Note: the PDK is modified. The flow below ran on IHP SG13G2 with a modified .lib file, in which the cells' delays, pin capacitances and power were randomly rescaled. The results are therefore not those of the original IHP SG13G2. The other PDK files (.lef, .gds, wire RC) are unchanged.

`src/rtl/rgb_pwm_sequencer.sv`:
```
// Three-channel PWM with a red->green->blue colour-wheel fade for the RGB LED driver.
// Define RGB_GAMMA_EN to apply a square-law correction when active duties are loaded.
module rgb_pwm_sequencer #(
  parameter int PWM_BITS    = 8,
  parameter int STEP_CYCLES = 48000
) (
  input  logic       clk,
  input  logic       rst,
  input  logic       en,
  output logic       pwm_red,
  output logic       pwm_green,
  output logic       pwm_blue,
  output logic [1:0] phase,
  output logic       period_start
);

  localparam logic [PWM_BITS-1:0] FS    = '1;
  localparam logic [PWM_BITS-1:0] FS_M1 = FS - 1'b1;
  localparam logic [PWM_BITS-1:0] ZERO  = '0;

  localparam int                 PRESC_W    = (STEP_CYCLES > 1) ? $clog2(STEP_CYCLES) : 1;
  localparam logic [PRESC_W-1:0] PRESC_LAST = PRESC_W'(STEP_CYCLES - 1);

  localparam logic [1:0] PH_R2G = 2'd0;
  localparam logic [1:0] PH_G2B = 2'd1;
  localparam logic [1:0] PH_B2R = 2'd2;
  localparam logic [1:0] PH_BAD = 2'd3;

  logic [PWM_BITS-1:0] pwm_cnt;
  logic [PRESC_W-1:0]  presc;
  logic [PWM_BITS-1:0] tgt_r;
  logic [PWM_BITS-1:0] tgt_g;
  logic [PWM_BITS-1:0] tgt_b;
  logic [PWM_BITS-1:0] act_r;
  logic [PWM_BITS-1:0] act_g;
  logic [PWM_BITS-1:0] act_b;
  logic                boundary;
  logic                step;

  function automatic logic [PWM_BITS-1:0] sat_inc(input logic [PWM_BITS-1:0] v);
    return (v == FS) ? FS : v + 1'b1;
  endfunction

  function automatic logic [PWM_BITS-1:0] sat_dec(input logic [PWM_BITS-1:0] v);
    return (v == ZERO) ? ZERO : v - 1'b1;
  endfunction

`ifdef RGB_GAMMA_EN
  function automatic logic [PWM_BITS-1:0] load_duty(input logic [PWM_BITS-1:0] t);
    logic [2*PWM_BITS-1:0] sq;
    sq = {{PWM_BITS{1'b0}}, t} * {{PWM_BITS{1'b0}}, t};
    return sq[2*PWM_BITS-1:PWM_BITS];
  endfunction
`else
  function automatic logic [PWM_BITS-1:0] load_duty(input logic [PWM_BITS-1:0] t);
    return t;
  endfunction
`endif

  assign boundary = (pwm_cnt == FS);
  assign step     = en & (presc == PRESC_LAST);

  // Period timebase: free-running regardless of en
  always_ff @(posedge clk) begin
    if (rst) begin
      pwm_cnt      <= '0;
      period_start <= 1'b0;
    end else begin
      pwm_cnt      <= pwm_cnt + 1'b1;
      period_start <= boundary;
    end
  end

  always_ff @(posedge clk) begin
    if (rst) begin
      presc <= '0;
    end else if (en) begin
      presc <= (presc == PRESC_LAST) ? '0 : presc + 1'b1;
    end
  end

  // Fade stage: targets move one LSB per step; saturation keeps the channels from wrapping
  always_ff @(posedge clk) begin
    if (rst || phase == PH_BAD) begin
      phase <= PH_R2G;
      tgt_r <= FS;
      tgt_g <= ZERO;
      tgt_b <= ZERO;
    end else if (step) begin
      case (phase)
        PH_R2G: begin
          tgt_r <= sat_dec(tgt_r);
          tgt_g <= sat_inc(tgt_g);
          if (tgt_g >= FS_M1) phase <= PH_G2B;
        end
        PH_G2B: begin
          tgt_g <= sat_dec(tgt_g);
          tgt_b <= sat_inc(tgt_b);
          if (tgt_b >= FS_M1) phase <= PH_B2R;
        end
        PH_B2R: begin
          tgt_b <= sat_dec(tgt_b);
          tgt_r <= sat_inc(tgt_r);
          if (tgt_r >= FS_M1) phase <= PH_R2G;
        end
        default: begin
        end
      endcase
    end
  end

  // Duty stage: loaded only at the period boundary so a period never sees two duties
  always_ff @(posedge clk) begin
    if (rst) begin
      act_r <= '0;
      act_g <= '0;
      act_b <= '0;
    end else if (boundary) begin
      act_r <= load_duty(tgt_r);
      act_g <= load_duty(tgt_g);
      act_b <= load_duty(tgt_b);
    end
  end

  // Output stage: one cycle behind the counter
  always_ff @(posedge clk) begin
    if (rst) begin
      pwm_red   <= 1'b0;
      pwm_green <= 1'b0;
      pwm_blue  <= 1'b0;
    end else begin
      pwm_red   <= en & (pwm_cnt < act_r);
      pwm_green <= en & (pwm_cnt < act_g);
      pwm_blue  <= en & (pwm_cnt < act_b);
    end
  end

endmodule

```
`config.mk`:
```
export PLATFORM = ihp-sg13g2
export DESIGN_NAME = rgb_pwm_sequencer
export DESIGN_NICKNAME = d
export VERILOG_FILES = /design/src/rtl/rgb_pwm_sequencer.sv
export SDC_FILE = /design/constraint.sdc
export NUM_CORES = 1
export LEC_CHECK = 0
export BUFFER_PORTS_ARGS = -buffer_cell sg13g2_buf_4
export CAP_MARGIN = 0
export CORE_AREA = 18 18 153 156
export CTS_CLUSTER_DIAMETER = 120
export DETAILED_ROUTE_END_ITERATION = 10
export DIE_AREA = 0 0 171 174
export GPL_TIMING_DRIVEN = 0
export LIB_FILES = /design/modified/sg13g2_stdcell_typ_1p20V_25C.lib
export PLACE_DENSITY_LB_ADDON = 0.08
export SYNTH_ARGS = -nofsm -noshare
export SYNTH_HDL_FRONTEND = slang
export SYNTH_SLANG_ARGS = --single-unit
export TNS_END_PERCENT = 100
```
`constraint.sdc`:
```
create_clock -name clk -period 1.6 [get_ports clk]
set_clock_uncertainty 0.2 [all_clocks]
set_input_delay 0.32 -clock clk [delete_from_list [all_inputs] [get_ports clk]]
set_output_delay 0.32 -clock clk [all_outputs]
set_load 0.005 [all_outputs]
```
`ihp-sg13g2_excerpts/config.mk`:
```
# Some lines of ihp-sg13g2/config.mk
# The design's config.mk overrides what is set with ?=.
export DONT_USE_CELLS += \
sg13g2_lgcp_1 \
sg13g2_sighold \
sg13g2_slgcp_1 \
sg13g2_dfrbp_2
export CORE_MARGIN ?= 17.5
export PLACE_DENSITY ?= 0.65
export MIN_ROUTING_LAYER    ?= Metal2
export MAX_ROUTING_LAYER    ?= Metal5
```
`ihp-sg13g2_excerpts/tech.lef`:
```
# Some lines of ihp-sg13g2/lef/sg13g2_tech.lef
LAYER Metal2
  TYPE ROUTING ;
  DIRECTION VERTICAL ;
  PITCH 0.48 ;
  WIDTH 0.20 ;
END Metal2
LAYER Metal3
  TYPE ROUTING ;
  DIRECTION HORIZONTAL ;
  PITCH 0.42 ;
  WIDTH 0.20 ;
END Metal3
LAYER Metal4
  TYPE ROUTING ;
  DIRECTION VERTICAL ;
  PITCH 0.48 ;
  WIDTH 0.20 ;
END Metal4
LAYER Metal5
  TYPE ROUTING ;
  DIRECTION HORIZONTAL ;
  PITCH 0.42 ;
  WIDTH 0.20 ;
END Metal5
# Some lines of ihp-sg13g2/lef/sg13g2_stdcell.lef
SITE CoreSite
  CLASS CORE ;
  SIZE 0.48 BY 3.78 ;
END CoreSite
```
`ihp-sg13g2_excerpts/setRC.tcl`:
```
# Some lines of ihp-sg13g2/setRC.tcl
# Resistance in kohm and capacitance in pF, per um of wire. Final timing uses extracted values instead.
set_layer_rc -layer Metal2 -resistance 2.53519E-03 -capacitance 1.69121E-04
set_layer_rc -layer Metal3 -resistance 1.54329E-03 -capacitance 1.82832E-04
set_layer_rc -layer Metal4 -resistance 6.31424E-04 -capacitance 1.66454E-04
set_layer_rc -layer Metal5 -resistance 6.84051E-04 -capacitance 8.57431E-05
set_wire_rc -signal -resistance 2.07259E-03 -capacitance 1.73072E-04
set_wire_rc -clock -resistance 2.48603E-03 -capacitance 1.44812E-04
```
`ihp-sg13g2_excerpts/modified/cells.lib`:
```
/* Modified .lib (not the original IHP SG13G2 values) */
/* Excerpt of the modified library that the flow read. It holds, for a selection of cell families,
   the type with the most instances after synthesis. Some cells of the worst setup path after
   synthesis are included. Some of that path's arcs have their delay table, with only the index
   points near the path's slews and loads. The other tables are samples, cut to their first index
   points. Everything else is left out. */
/* /design/modified/sg13g2_stdcell_typ_1p20V_25C.lib (modified) */
library (sg13g2_stdcell_typ_1p20V_25C) {
  delay_model : table_lookup;
  capacitive_load_unit (1,pf);
  leakage_power_unit : "1pW";
  time_unit : "1ns";
  voltage_unit : "1V";
  input_threshold_pct_fall : 50;
  input_threshold_pct_rise : 50;
  nom_voltage : 1.2;
  output_threshold_pct_fall : 50;
  output_threshold_pct_rise : 50;
  slew_lower_threshold_pct_fall : 20;
  slew_lower_threshold_pct_rise : 20;
  slew_upper_threshold_pct_fall : 80;
  slew_upper_threshold_pct_rise : 80;
  power_lut_template (POWER_7x7ds1) {
    variable_1 : input_transition_time;
    variable_2 : total_output_net_capacitance;
  }
  lu_table_template (TIMING_DELAY_7x7ds1) {
    variable_1 : input_net_transition;
    variable_2 : total_output_net_capacitance;
  }
  power_lut_template (passive_POWER_7x1ds1) {
    variable_1 : input_transition_time;
  }
  cell (sg13g2_a21oi_1) {
    area : 9.072;
    cell_leakage_power : 241.546;
    pin (Y) {
      direction : "output";
      function : "!((A1*A2)+B1)";
      internal_power () {
        related_pin : "B1";
        rise_power (POWER_7x7ds1) {
          index_1 ("0.0186, 0.0966");
          index_2 ("0.001, 0.0234, 0.039");
          values ( \
            "0.00324103, 0.00388768, 0.00382803", \
            "0.00315512, 0.00352801, 0.00359743" \
          );
        }
      }
    }
    pin (A1) {
      direction : "input";
      capacitance : 0.00259197;
    }
    pin (A2) {
      direction : "input";
      capacitance : 0.00262256;
    }
    pin (B1) {
      direction : "input";
      capacitance : 0.00247533;
    }
  }
  cell (sg13g2_a21oi_2) {
    area : 14.5152;
    pin (Y) {
      direction : "output";
      function : "!((A1*A2)+B1)";
      timing () {
        related_pin : "A2";
        timing_sense : negative_unate;
        timing_type : combinational;
        cell_rise (TIMING_DELAY_7x7ds1) {
          index_1 ("0.0186, 0.0966");
          index_2 ("0.001, 0.0468, 0.078");
          values ( \
            "0.0458959, 0.167151, 0.248448", \
            "0.0706937, 0.19697, 0.278382" \
          );
        }
      }
    }
    pin (A1) {
      direction : "input";
      capacitance : 0.00499921;
    }
    pin (A2) {
      direction : "input";
      capacitance : 0.00522904;
    }
    pin (B1) {
      direction : "input";
      capacitance : 0.00485049;
    }
  }
  cell (sg13g2_and2_1) {
    area : 9.072;
    cell_leakage_power : 158.251;
    pin (X) {
      direction : "output";
      function : "(A*B)";
    }
    pin (A) {
      direction : "input";
      capacitance : 0.00261884;
    }
    pin (B) {
      direction : "input";
      capacitance : 0.0026122;
    }
  }
  cell (sg13g2_and4_1) {
    area : 14.5152;
    pin (X) {
      direction : "output";
      function : "(A*B*C*D)";
      timing () {
        related_pin : "A";
        timing_sense : positive_unate;
        timing_type : combinational;
        cell_rise (TIMING_DELAY_7x7ds1) {
          index_1 ("0.0186, 0.0966, 0.174");
          index_2 ("0.001, 0.0234");
          values ( \
            "0.0648563, 0.11209", \
            "0.0820002, 0.129625", \
            "0.0960022, 0.14415" \
          );
        }
      }
    }
    pin (A) {
      direction : "input";
      capacitance : 0.00244086;
    }
    pin (B) {
      direction : "input";
      capacitance : 0.00257066;
    }
    pin (C) {
      direction : "input";
      capacitance : 0.00256593;
    }
    pin (D) {
      direction : "input";
      capacitance : 0.00257412;
    }
  }
  cell (sg13g2_buf_1) {
    area : 7.2576;
    cell_leakage_power : 148.928;
    pin (X) {
      direction : "output";
      function : "A";
    }
    pin (A) {
      direction : "input";
      capacitance : 0.00233129;
    }
  }
  cell (sg13g2_buf_8) {
    area : 23.5872;
    pin (X) {
      direction : "output";
      function : "A";
      timing () {
        related_pin : "A";
        timing_sense : positive_unate;
        timing_type : combinational;
        cell_rise (TIMING_DELAY_7x7ds1) {
          index_1 ("0.0186, 0.0966, 0.174");
          index_2 ("0.001, 0.1872, 0.312");
          values ( \
            "0.049166, 0.113266, 0.151869", \
            "0.0824371, 0.147572, 0.186043", \
            "0.104083, 0.170945, 0.209334" \
          );
        }
      }
    }
    pin (A) {
      direction : "input";
      capacitance : 0.00882275;
    }
  }
  cell (sg13g2_dfrbpq_1) {
    area : 48.9888;
    cell_leakage_power : 1215.03;
    pin (Q) {
      direction : "output";
      function : "IQ";
      timing () {
        related_pin : "CLK";
        timing_sense : non_unate;
        timing_type : rising_edge;
        cell_rise (TIMING_DELAY_7x7ds1) {
          index_1 ("0.0186, 0.0966");
          index_2 ("0.001, 0.0234, 0.039");
          values ( \
            "0.0828454, 0.117425, 0.140382", \
            "0.102758, 0.137642, 0.160661" \
          );
        }
      }
    }
    pin (CLK) {
      direction : "input";
      capacitance : 0.00293586;
      internal_power () {
        rise_power (passive_POWER_7x1ds1) {
          index_1 ("0.0186, 0.0966");
          values ( \
            "0.022425, 0.0216408" \
          );
        }
      }
    }
    pin (D) {
      direction : "input";
      capacitance : 0.0015048;
    }
    pin (RESET_B) {
      direction : "input";
      capacitance : 0.00539186;
    }
    ff (IQ,IQN) {
      clear : "RESET_B'";
      clocked_on : "CLK";
      next_state : "D";
    }
  }
  cell (sg13g2_inv_1) {
    area : 5.4432;
    cell_leakage_power : 139.237;
    pin (Y) {
      direction : "output";
      function : "!(A)";
      timing () {
        related_pin : "A";
        timing_sense : negative_unate;
        timing_type : combinational;
        cell_rise (TIMING_DELAY_7x7ds1) {
          index_1 ("0.0186, 0.0966");
          index_2 ("0.001, 0.0234, 0.039");
          values ( \
            "0.0152179, 0.0628237, 0.0948214", \
            "0.0294767, 0.0942605, 0.127533" \
          );
        }
      }
    }
    pin (A) {
      direction : "input";
      capacitance : 0.0028101;
    }
  }
  cell (sg13g2_mux2_1) {
    area : 18.144;
    cell_leakage_power : 293.143;
    pin (X) {
      direction : "output";
      function : "(!S*A0)+(S*A1)";
      timing () {
        related_pin : "A0";
        timing_sense : positive_unate;
        timing_type : combinational;
        cell_rise (TIMING_DELAY_7x7ds1) {
          index_1 ("0.0186, 0.0966, 0.174");
          index_2 ("0.001, 0.0234");
          values ( \
            "0.0443246, 0.0839456", \
            "0.0642493, 0.104057", \
            "0.0778078, 0.118117" \
          );
        }
      }
    }
    pin (A0) {
      direction : "input";
      capacitance : 0.00308641;
    }
    pin (A1) {
      direction : "input";
      capacitance : 0.00320192;
    }
    pin (S) {
      direction : "input";
      capacitance : 0.00560584;
    }
  }
  cell (sg13g2_nand2_1) {
    area : 7.2576;
    cell_leakage_power : 194.989;
    pin (Y) {
      direction : "output";
      function : "!(A*B)";
      internal_power () {
        related_pin : "B";
        rise_power (POWER_7x7ds1) {
          index_1 ("0.0186, 0.0966, 0.174");
          index_2 ("0.001, 0.0234, 0.039");
          values ( \
            "0.00341431, 0.00367255, 0.00362935", \
            "0.00314729, 0.00343428, 0.00344337", \
            "0.00335092, 0.00332634, 0.00339129" \
          );
        }
      }
    }
    pin (A) {
      direction : "input";
      capacitance : 0.00303023;
    }
    pin (B) {
      direction : "input";
      capacitance : 0.00312703;
    }
  }
  cell (sg13g2_nand4_1) {
    area : 10.8864;
    pin (Y) {
      direction : "output";
      function : "!(A*B*C*D)";
      timing () {
        related_pin : "D";
        timing_sense : negative_unate;
        timing_type : combinational;
        cell_fall (TIMING_DELAY_7x7ds1) {
          index_1 ("0.0186, 0.0966");
          index_2 ("0.001, 0.0234, 0.039");
          values ( \
            "0.0746607, 0.234801, 0.345095", \
            "0.0979146, 0.260987, 0.371606" \
          );
        }
      }
    }
    pin (A) {
      direction : "input";
      capacitance : 0.00301458;
    }
    pin (B) {
      direction : "input";
      capacitance : 0.00316086;
    }
    pin (C) {
      direction : "input";
      capacitance : 0.00318052;
    }
    pin (D) {
      direction : "input";
      capacitance : 0.00314931;
    }
  }
  cell (sg13g2_nor2_1) {
    area : 7.2576;
    cell_leakage_power : 137.653;
    pin (Y) {
      direction : "output";
      function : "!(A+B)";
      timing () {
        related_pin : "A";
        timing_sense : negative_unate;
        timing_type : combinational;
        cell_rise (TIMING_DELAY_7x7ds1) {
          index_1 ("0.0186, 0.0966, 0.174");
          index_2 ("0.001, 0.0234, 0.039");
          values ( \
            "0.0218129, 0.0899168, 0.136602", \
            "0.0341175, 0.106101, 0.152943", \
            "0.0408034, 0.120222, 0.167662" \
          );
        }
      }
    }
    pin (A) {
      direction : "input";
      capacitance : 0.0035576;
    }
    pin (B) {
      direction : "input";
      capacitance : 0.0034153;
    }
  }
  cell (sg13g2_o21ai_1) {
    area : 9.072;
    cell_leakage_power : 144.37;
    pin (Y) {
      direction : "output";
      function : "!((A1+A2)*B1)";
      timing () {
        related_pin : "A1";
        timing_sense : negative_unate;
        timing_type : combinational;
        cell_rise (TIMING_DELAY_7x7ds1) {
          index_1 ("0.0186, 0.0966, 0.174");
          index_2 ("0.001, 0.0234, 0.039");
          values ( \
            "0.046789, 0.156539, 0.231689", \
            "0.0667438, 0.179222, 0.25457", \
            "0.0797188, 0.198635, 0.274259" \
          );
        }
      }
    }
    pin (A1) {
      direction : "input";
      capacitance : 0.00306811;
    }
    pin (A2) {
      direction : "input";
      capacitance : 0.00303995;
    }
    pin (B1) {
      direction : "input";
      capacitance : 0.00292076;
    }
  }
  cell (sg13g2_or2_1) {
    area : 9.072;
    cell_leakage_power : 191.875;
    pin (X) {
      direction : "output";
      function : "(A+B)";
      timing () {
        related_pin : "B";
        timing_sense : positive_unate;
        timing_type : combinational;
        cell_fall (TIMING_DELAY_7x7ds1) {
          index_1 ("0.0186, 0.0966");
          index_2 ("0.001, 0.0234, 0.039");
          values ( \
            "0.0696732, 0.122144, 0.151187", \
            "0.0955614, 0.148733, 0.17804" \
          );
        }
      }
    }
    pin (A) {
      direction : "input";
      capacitance : 0.002765;
    }
    pin (B) {
      direction : "input";
      capacitance : 0.00257277;
    }
  }
  cell (sg13g2_tiehi) {
    area : 7.2576;
    cell_leakage_power : 75.4859;
    pin (L_HI) {
      direction : "output";
      function : "1";
    }
  }
  cell (sg13g2_xnor2_1) {
    area : 14.5152;
    cell_leakage_power : 477.179;
    pin (Y) {
      direction : "output";
      function : "!(A^B)";
      timing () {
        related_pin : "A";
        timing_sense : non_unate;
        timing_type : combinational;
        cell_rise (TIMING_DELAY_7x7ds1) {
          index_1 ("0.0186, 0.0966, 0.174");
          index_2 ("0.001, 0.0234, 0.039");
          values ( \
            "0.0342695, 0.117441, 0.174099", \
            "0.0516208, 0.137707, 0.194594", \
            "0.0623997, 0.155211, 0.212589" \
          );
        }
      }
    }
    pin (A) {
      direction : "input";
      capacitance : 0.00522826;
    }
    pin (B) {
      direction : "input";
      capacitance : 0.00473213;
    }
  }
}
```
Results with the modified .lib:
-- Yosys cells after proc, flatten, opt, wreduce, memory -nomap -nowiden
Cells that the tools add are included.
- register bits: 78
- input bits: 3
- word-level logic and storage cells: 69
- $add $sub $neg: 8
- $lt $le $gt $ge: 6
- equality and inequality tests: 11
- multiplexer cells: 14
- bitwise operators: 4
- reductions and logical operators: 13
- operators by type and width (cell ; count):
    $mux 8 ; 6
    $pmux 8 s2 ; 3
    $add 8x1->8 const B ; 4
    $eq 8x8->1 const B ; 4
    $ge 8x8->1 const B ; 3
    $logic_not 8->1 ; 3
    $lt 8x8->1 ; 3
    $sub 8x1->8 const B ; 3
    $add 16x1->16 const B ; 1
    $eq 16x16->1 const B ; 1
    $mux 16 ; 1
    $mux 2 ; 3
    $ne 2x2->1 const B ; 3
    $pmux 2 s3 ; 1
    $reduce_and 2->1 ; 3
    $reduce_bool 2->1 ; 3
    $reduce_and 5->1 ; 1
    $and 1x1->1 ; 4
    $eq 2x2->1 const B ; 2
    $reduce_bool 3->1 ; 1
    $eq 2x1->1 const B ; 1
    $logic_not 2->1 ; 1
    $logic_or 1x1->1 ; 1

-- Longest topological paths before layout
- word-level depth: 3
- gate-level depth with buffers: 9
- depth with buffers taken out: 6

-- Worst setup path after synthesis
No wires, ideal clock.
- kind: in2reg
- start point: in en
- end point: reg tgt_g[6]
- setup time: 0.065 ns
- arrival time: 1.147 ns
- slack: 0.188 ns
- stages on the path: 8
- path buffers: 2
- cells stage by stage: and4_1 > buf_8 > nand4_1 > or3_2 > or2_1 > buf_4 > or3_1 > a21oi_2
- cells in the longest elaborated chain, start to end: 2
- RTL lines (item ; line ; text):
    start, declared ; 9 ; input logic en,
    $and 1x1->1 ; 61 ; assign step = en & (presc == PRESC_LAST);
    $reduce_and 2->1 (no line) ; n/a ;
    end signal, assigned ; 93 ; tgt_g <= sat_inc(tgt_g);
    end signal, assigned ; 97 ; tgt_g <= sat_dec(tgt_g);
    end, declared ; 32 ; logic [PWM_BITS-1:0] tgt_g;
Every way passes these cells.
A chain may end at the register's enable or synchronous reset.

-- Final worst setup path
- start point: reg pwm_cnt[1]
- end point: reg act_r[1]
- cells in the longest elaborated chain, start to end: 1
- RTL lines (item ; line ; text):
    start, declared ; 29 ; logic [PWM_BITS-1:0] pwm_cnt;
    start signal, assigned ; 69 ; pwm_cnt <= pwm_cnt + 1'b1;
    $eq 8x8->1 ; 60 ; assign boundary = (pwm_cnt == FS);
    end signal, assigned ; 119 ; act_r <= load_duty(tgt_r);
    end, declared ; 34 ; logic [PWM_BITS-1:0] act_r;
Every way passes these cells.

-- Use of the excerpt's cells after synthesis
- cells by type (cell ; count ; area of all instances (um^2)):
    nand2_1 ; 86 ; 624.2
    dfrbpq_1 ; 78 ; 3821.1
    a21oi_1 ; 75 ; 680.4
    nor2_1 ; 61 ; 442.7
    buf_1 ; 41 ; 297.6
    o21ai_1 ; 39 ; 353.8
    inv_1 ; 28 ; 152.4
    xnor2_1 ; 17 ; 246.8
    nand4_1 ; 13 ; 141.5
    and2_1 ; 11 ; 99.8
    or2_1 ; 8 ; 72.6
    and4_1 ; 7 ; 101.6
    buf_8 ; 2 ; 47.2
    mux2_1 ; 2 ; 36.3
    a21oi_2 ; 2 ; 29.0
    tiehi ; 1 ; 7.3
    types not in the excerpt (19) ; 160 ; 1692.8
    all cells ; 631 ; 8846.9

-- Worst setup path after synthesis, arc by arc
No wires, ideal clock.
- kind: in2reg
- arrival at the input port: 0.3200 ns
- arc by arc (cell ; timing arc ; edges ; input transition (ns) ; load (pF) ; cell delay (ns) ; arrival at the output (ns)):
    and4_1 ; A->X ; rise->rise ; 0.0000 ; 0.0090 ; 0.0775 ; 0.3975
    buf_8 ; A->X ; rise->rise ; 0.0351 ; 0.0178 ; 0.0620 ; 0.4596
    nand4_1 ; D->Y ; rise->fall ; 0.0204 ; 0.0145 ; 0.1718 ; 0.6314
    or3_2 ; B->X ; fall->fall ; 0.1736 ; 0.0136 ; 0.1942 ; 0.8256
    or2_1 ; B->X ; fall->fall ; 0.0477 ; 0.0036 ; 0.0856 ; 0.9112
    buf_4 ; A->X ; fall->fall ; 0.0246 ; 0.0167 ; 0.0671 ; 0.9783
    or3_1 ; B->X ; fall->fall ; 0.0247 ; 0.0052 ; 0.1168 ; 1.0950
    a21oi_2 ; A2->Y ; fall->rise ; 0.0331 ; 0.0015 ; 0.0518 ; 1.1469
- arrival time: 1.1469 ns
- data required time: 1.3351 ns
- slack: 0.1882 ns

Results with the modified .lib:
==> results.py <==
metrics = {
    "outcome": {
        "status": "finished with violations",
        "violations": "max-fanout violations",
    },
    "sta": {
        "fin_tns_setup_ps": 0,
        "slew_headroom": 0.858,
        "setup_violations": 0,
        "worst_pin_slew_ps": 357,
        "drv_fanout": 1,
        "rsz0062_at_grt": "no",
        "postLayoutSetupSlackWorst_ps": 168,
        "drv_slew": 0,
        "final-hold-violation-count": 0,
        "fmax_ghz": 0.698,
        "min_period_ps": 1430,
        "min_period_over_period": 0.895,
    },
    "pwr": {
        "clkPwrFrac": 0.196,
        "pwr-share-seq": 0.789,
        "p_switching_uw": 602,
        "p_leak_nw": 757,
        "p_sw_frac": 0.0891,
        "ir_drop_mv": 5.87,
        "p_total_mw": 6.76,
        "intPower_mw": 6.16,
        "p_per_area_mw_per_mm2": 636,
        "combPwrFrac": 0.016,
    },
    "floorplan": {
        "start_util": 0.484,
        "dieHeight_microns": 174,
        "row_count": 36,
        "die_w_microns": 171,
        "dieArea_sq_mm": 0.0298,
        "ioPinCount": 9,
        "core_area_sq_mm": 0.0183,
        "tap_cells": 0,
    },
    "finish": {
        "final_area_sq_mm": 0.0106,
        "syn2layout_area_growth_pct": 20.1,
        "fin_cells": 796,
        "diodes": 0,
        "fin_nets": 799,
        "drive_above_1_share": 0.0590,
    },
    "grt": {
        "antenna_found_initial": 0,
        "grt_pass1_wl_microns": 27600,
        "grt_max_degree": 17,
        "globalRouteOverflowTotal": 0,
        "grt.total_usage": 0.0801,
        "grt_pass1_vias": 4544,
    },
    "logic_synthesis": {
        "synth_most_common_cell": "nand2_1",
        "synthFlopType": "dfrbpq_1",
        "synth-seq-cells": 78,
        "synth-seq-area-share": 0.432,
        "netlist_area_sq_mm": 0.00885,
        "synth-compound-area-share": 0.146,
        "synthCells": 631,
        "synth_comb_area_leader": "simple AND/OR/NAND/NOR gates",
        "yosysWarnings": 1,
        "synth_area_leaders": "dfrbpq_1, a21oi_1, nand2_1",
        "synth_area_leader_cell": "dfrbpq_1",
        "synth_top_area_share": 0.432,
        "synth-simple-area-share": 0.302,
        "synth_mux_area_frac": 0.00410,
        "synth_cell_types": 35,
        "synth_common_cells": "nand2_1, dfrbpq_1, a21oi_1, nor2_1, buf_1",
        "avgSynthCellArea_sq_um": 14.0,
        "synth-xor-area-share": 0.0410,
    },
    "placed_design": {
        "dp_cells": 749,
        "port-buffer-count": 8,
        "dpl.hpwl_microns": 12900,
        "placed_cell_area_sq_mm": 0.00976,
        "place_ws_ps": -114,
        "gp_congestion": 0.451,
    },
    "detailed_routing": {
        "first_pass_iters": 4,
        "wl_metal4_microns": 476,
        "wl_per_cell_microns": 21.4,
        "wl_metal2_microns": 9350,
        "vias_per_cell": 5.81,
        "dr_wl_metal3_microns": 7200,
        "routed_wl_microns": 17000,
        "remaining_drc_errors": 0,
        "num_vias": 4623,
        "drtAntennaViolNets": 0,
        "drt_iter0_drc": 319,
    },
    "clock_network": {
        "cts_tree": "done",
        "cts_buffer_depth": 2,
        "htreeDepth": 4,
        "cts_root_buf": "buf_4",
        "clkLatencyLatePin_ps": 290,
        "cts_sinks": 78,
        "clkTransAtPathRegs_ps": 30,
        "cts_made_buffers": 17,
        "cts_setup_buffers": 0,
    },
    "worst_setup_path": {
        "startpoint_type": "flip-flop",
        "cp_data_arrival_time_ps": 1460,
        "critPathMaxFanout": 8,
        "worstPathRequired_ps": 1630,
        "path_class": "reg -> reg",
        "cp-end-kind": "flip-flop",
    },
    "hold_path": {
        "min_path_type": "reg -> reg",
    },
    "flow_run": {
        "maxCapViolCount": 0,
    },
}
[layout make-up]
cell class	instances	area, sq um
fillers	1025	7660
multi-input cells	467	4370
flip-flops and latches	78	3820
repair buffers	69	815
tie cells	78	566
plain buffers	57	504
clock buffers	17	392
inverters	28	152
clock inverters	2	10.9
[registers in the layout, indices dropped and copies added, names as in the netlist, 2 cells and up]
register and count:
tgt_r 8, act_b 8, tgt_g 8, pwm_cnt 8
phase 2, tgt_b 8, presc 16, act_r 8
act_g 8
[cells by family (layout without fill, tap and decap cells)]
group,count (synthesis),after routing
compound gates,133,133
xor+xnor,25,25
buf+inv,85,173
flops,78,78
mux,2,2
other cells,1,78
simple gates,307,307
[power groups by stage]
| stage | Sequential (mW) | Clock, mW | Combinational [mW] |
|---|---|---|---|
| CTS | 5.33 | 1.36 | 0.104 |
| detailed placement | 5.38 | 0 | 0.0942 |
| global route | 5.33 | 1.44 | 0.120 |
| global placement | 5.38 | 0 | 0.0866 |
| floorplan | 5.38 | 0 | 0.0669 |
| finish | 5.33 | 1.32 | 0.107 |
[through the flow]
| stage | hold WS (ps) | utilization |
|---|---|---|
| 2_1_floorplan | -35.9 | - |
| 3_3_place_gp | -29.3 | 0.521 |
| 3_5_place_dp | -26.0 | 0.534 |
| 4_1_cts | 1.43 | 0.581 |
| 5_1_grt | 11.2 | 0.581 |
| 6_report | 1.26 | 0.581 |
[critical path, cell delays in order (launching register included)]
cell and delay [ps]:
dfrbpq_1 90, buf_2 60, buf_2 110, and4_1 100, and2_1 70, nand3_1 140
or2_1 110, buf_2 100, buf_2 110, buf_1 150, nand2_1 70, a21oi_1 60
[cell usage in the layout (no fill, tap or decap), types with 4 or more instances in the layout]
| cell | instances |
|---|---|
| buf_8 | 18 |
| nand4_1 | 13 |
| or2_1 | 8 |
| nor2_1 | 60 |
| dfrbpq_1 | 78 |
| xor2_1 | 8 |
| buf_1 | 73 |
| nor4_1 | 10 |
| and2_1 | 11 |
| or3_1 | 5 |
| nand3b_1 | 4 |
| nand2b_1 | 20 |
| and3_1 | 5 |
| nand3_1 | 32 |
| o21ai_1 | 39 |
| and4_1 | 7 |
| dlygate4sd3_1 | 28 |
| a221oi_1 | 7 |
| tiehi | 78 |
| buf_4 | 14 |
| nor2b_1 | 13 |
| a21oi_1 | 75 |
| nand2_1 | 86 |
| nor3_1 | 28 |
| inv_1 | 30 |
| a21o_1 | 8 |
| buf_2 | 9 |
| xnor2_1 | 17 |
[worst paths after layout]
path                         start               endpoint  slack (ps)  depth (start not counted)
max          pwm_cnt[1]$_SDFF_PP0_  act_r[1]$_SDFFE_PP0P_         170                         11
min          act_b[2]$_SDFFE_PP0P_  act_b[2]$_SDFFE_PP0P_           1                          2
max reg2reg  pwm_cnt[1]$_SDFF_PP0_  act_r[1]$_SDFFE_PP0P_         170                         11
min reg2reg  act_b[2]$_SDFFE_PP0P_  act_b[2]$_SDFFE_PP0P_           1                          2
[routing by layer]
layer / share of wire / up-vias / GRT usage
Metal4: 0.028 / 2 / 0.000596
Metal2: 0.55 / 2060 / 0.206
Metal3: 0.42 / 105 / 0.122
Metal1: - / 2456 / -
Metal5: 0.00023 / - / 0
[repair_timing]
| item | 4_1_cts | 5_1_grt |
|---|---|---|
| hold buffers | 28 | 0 |
| setup endpoints to repair | 0 | 2 |
| resized for setup | 0 | 2 |
| hold endpoints to repair | 27 | 0 |
Note: power is estimated with default switching activity, not from simulation.
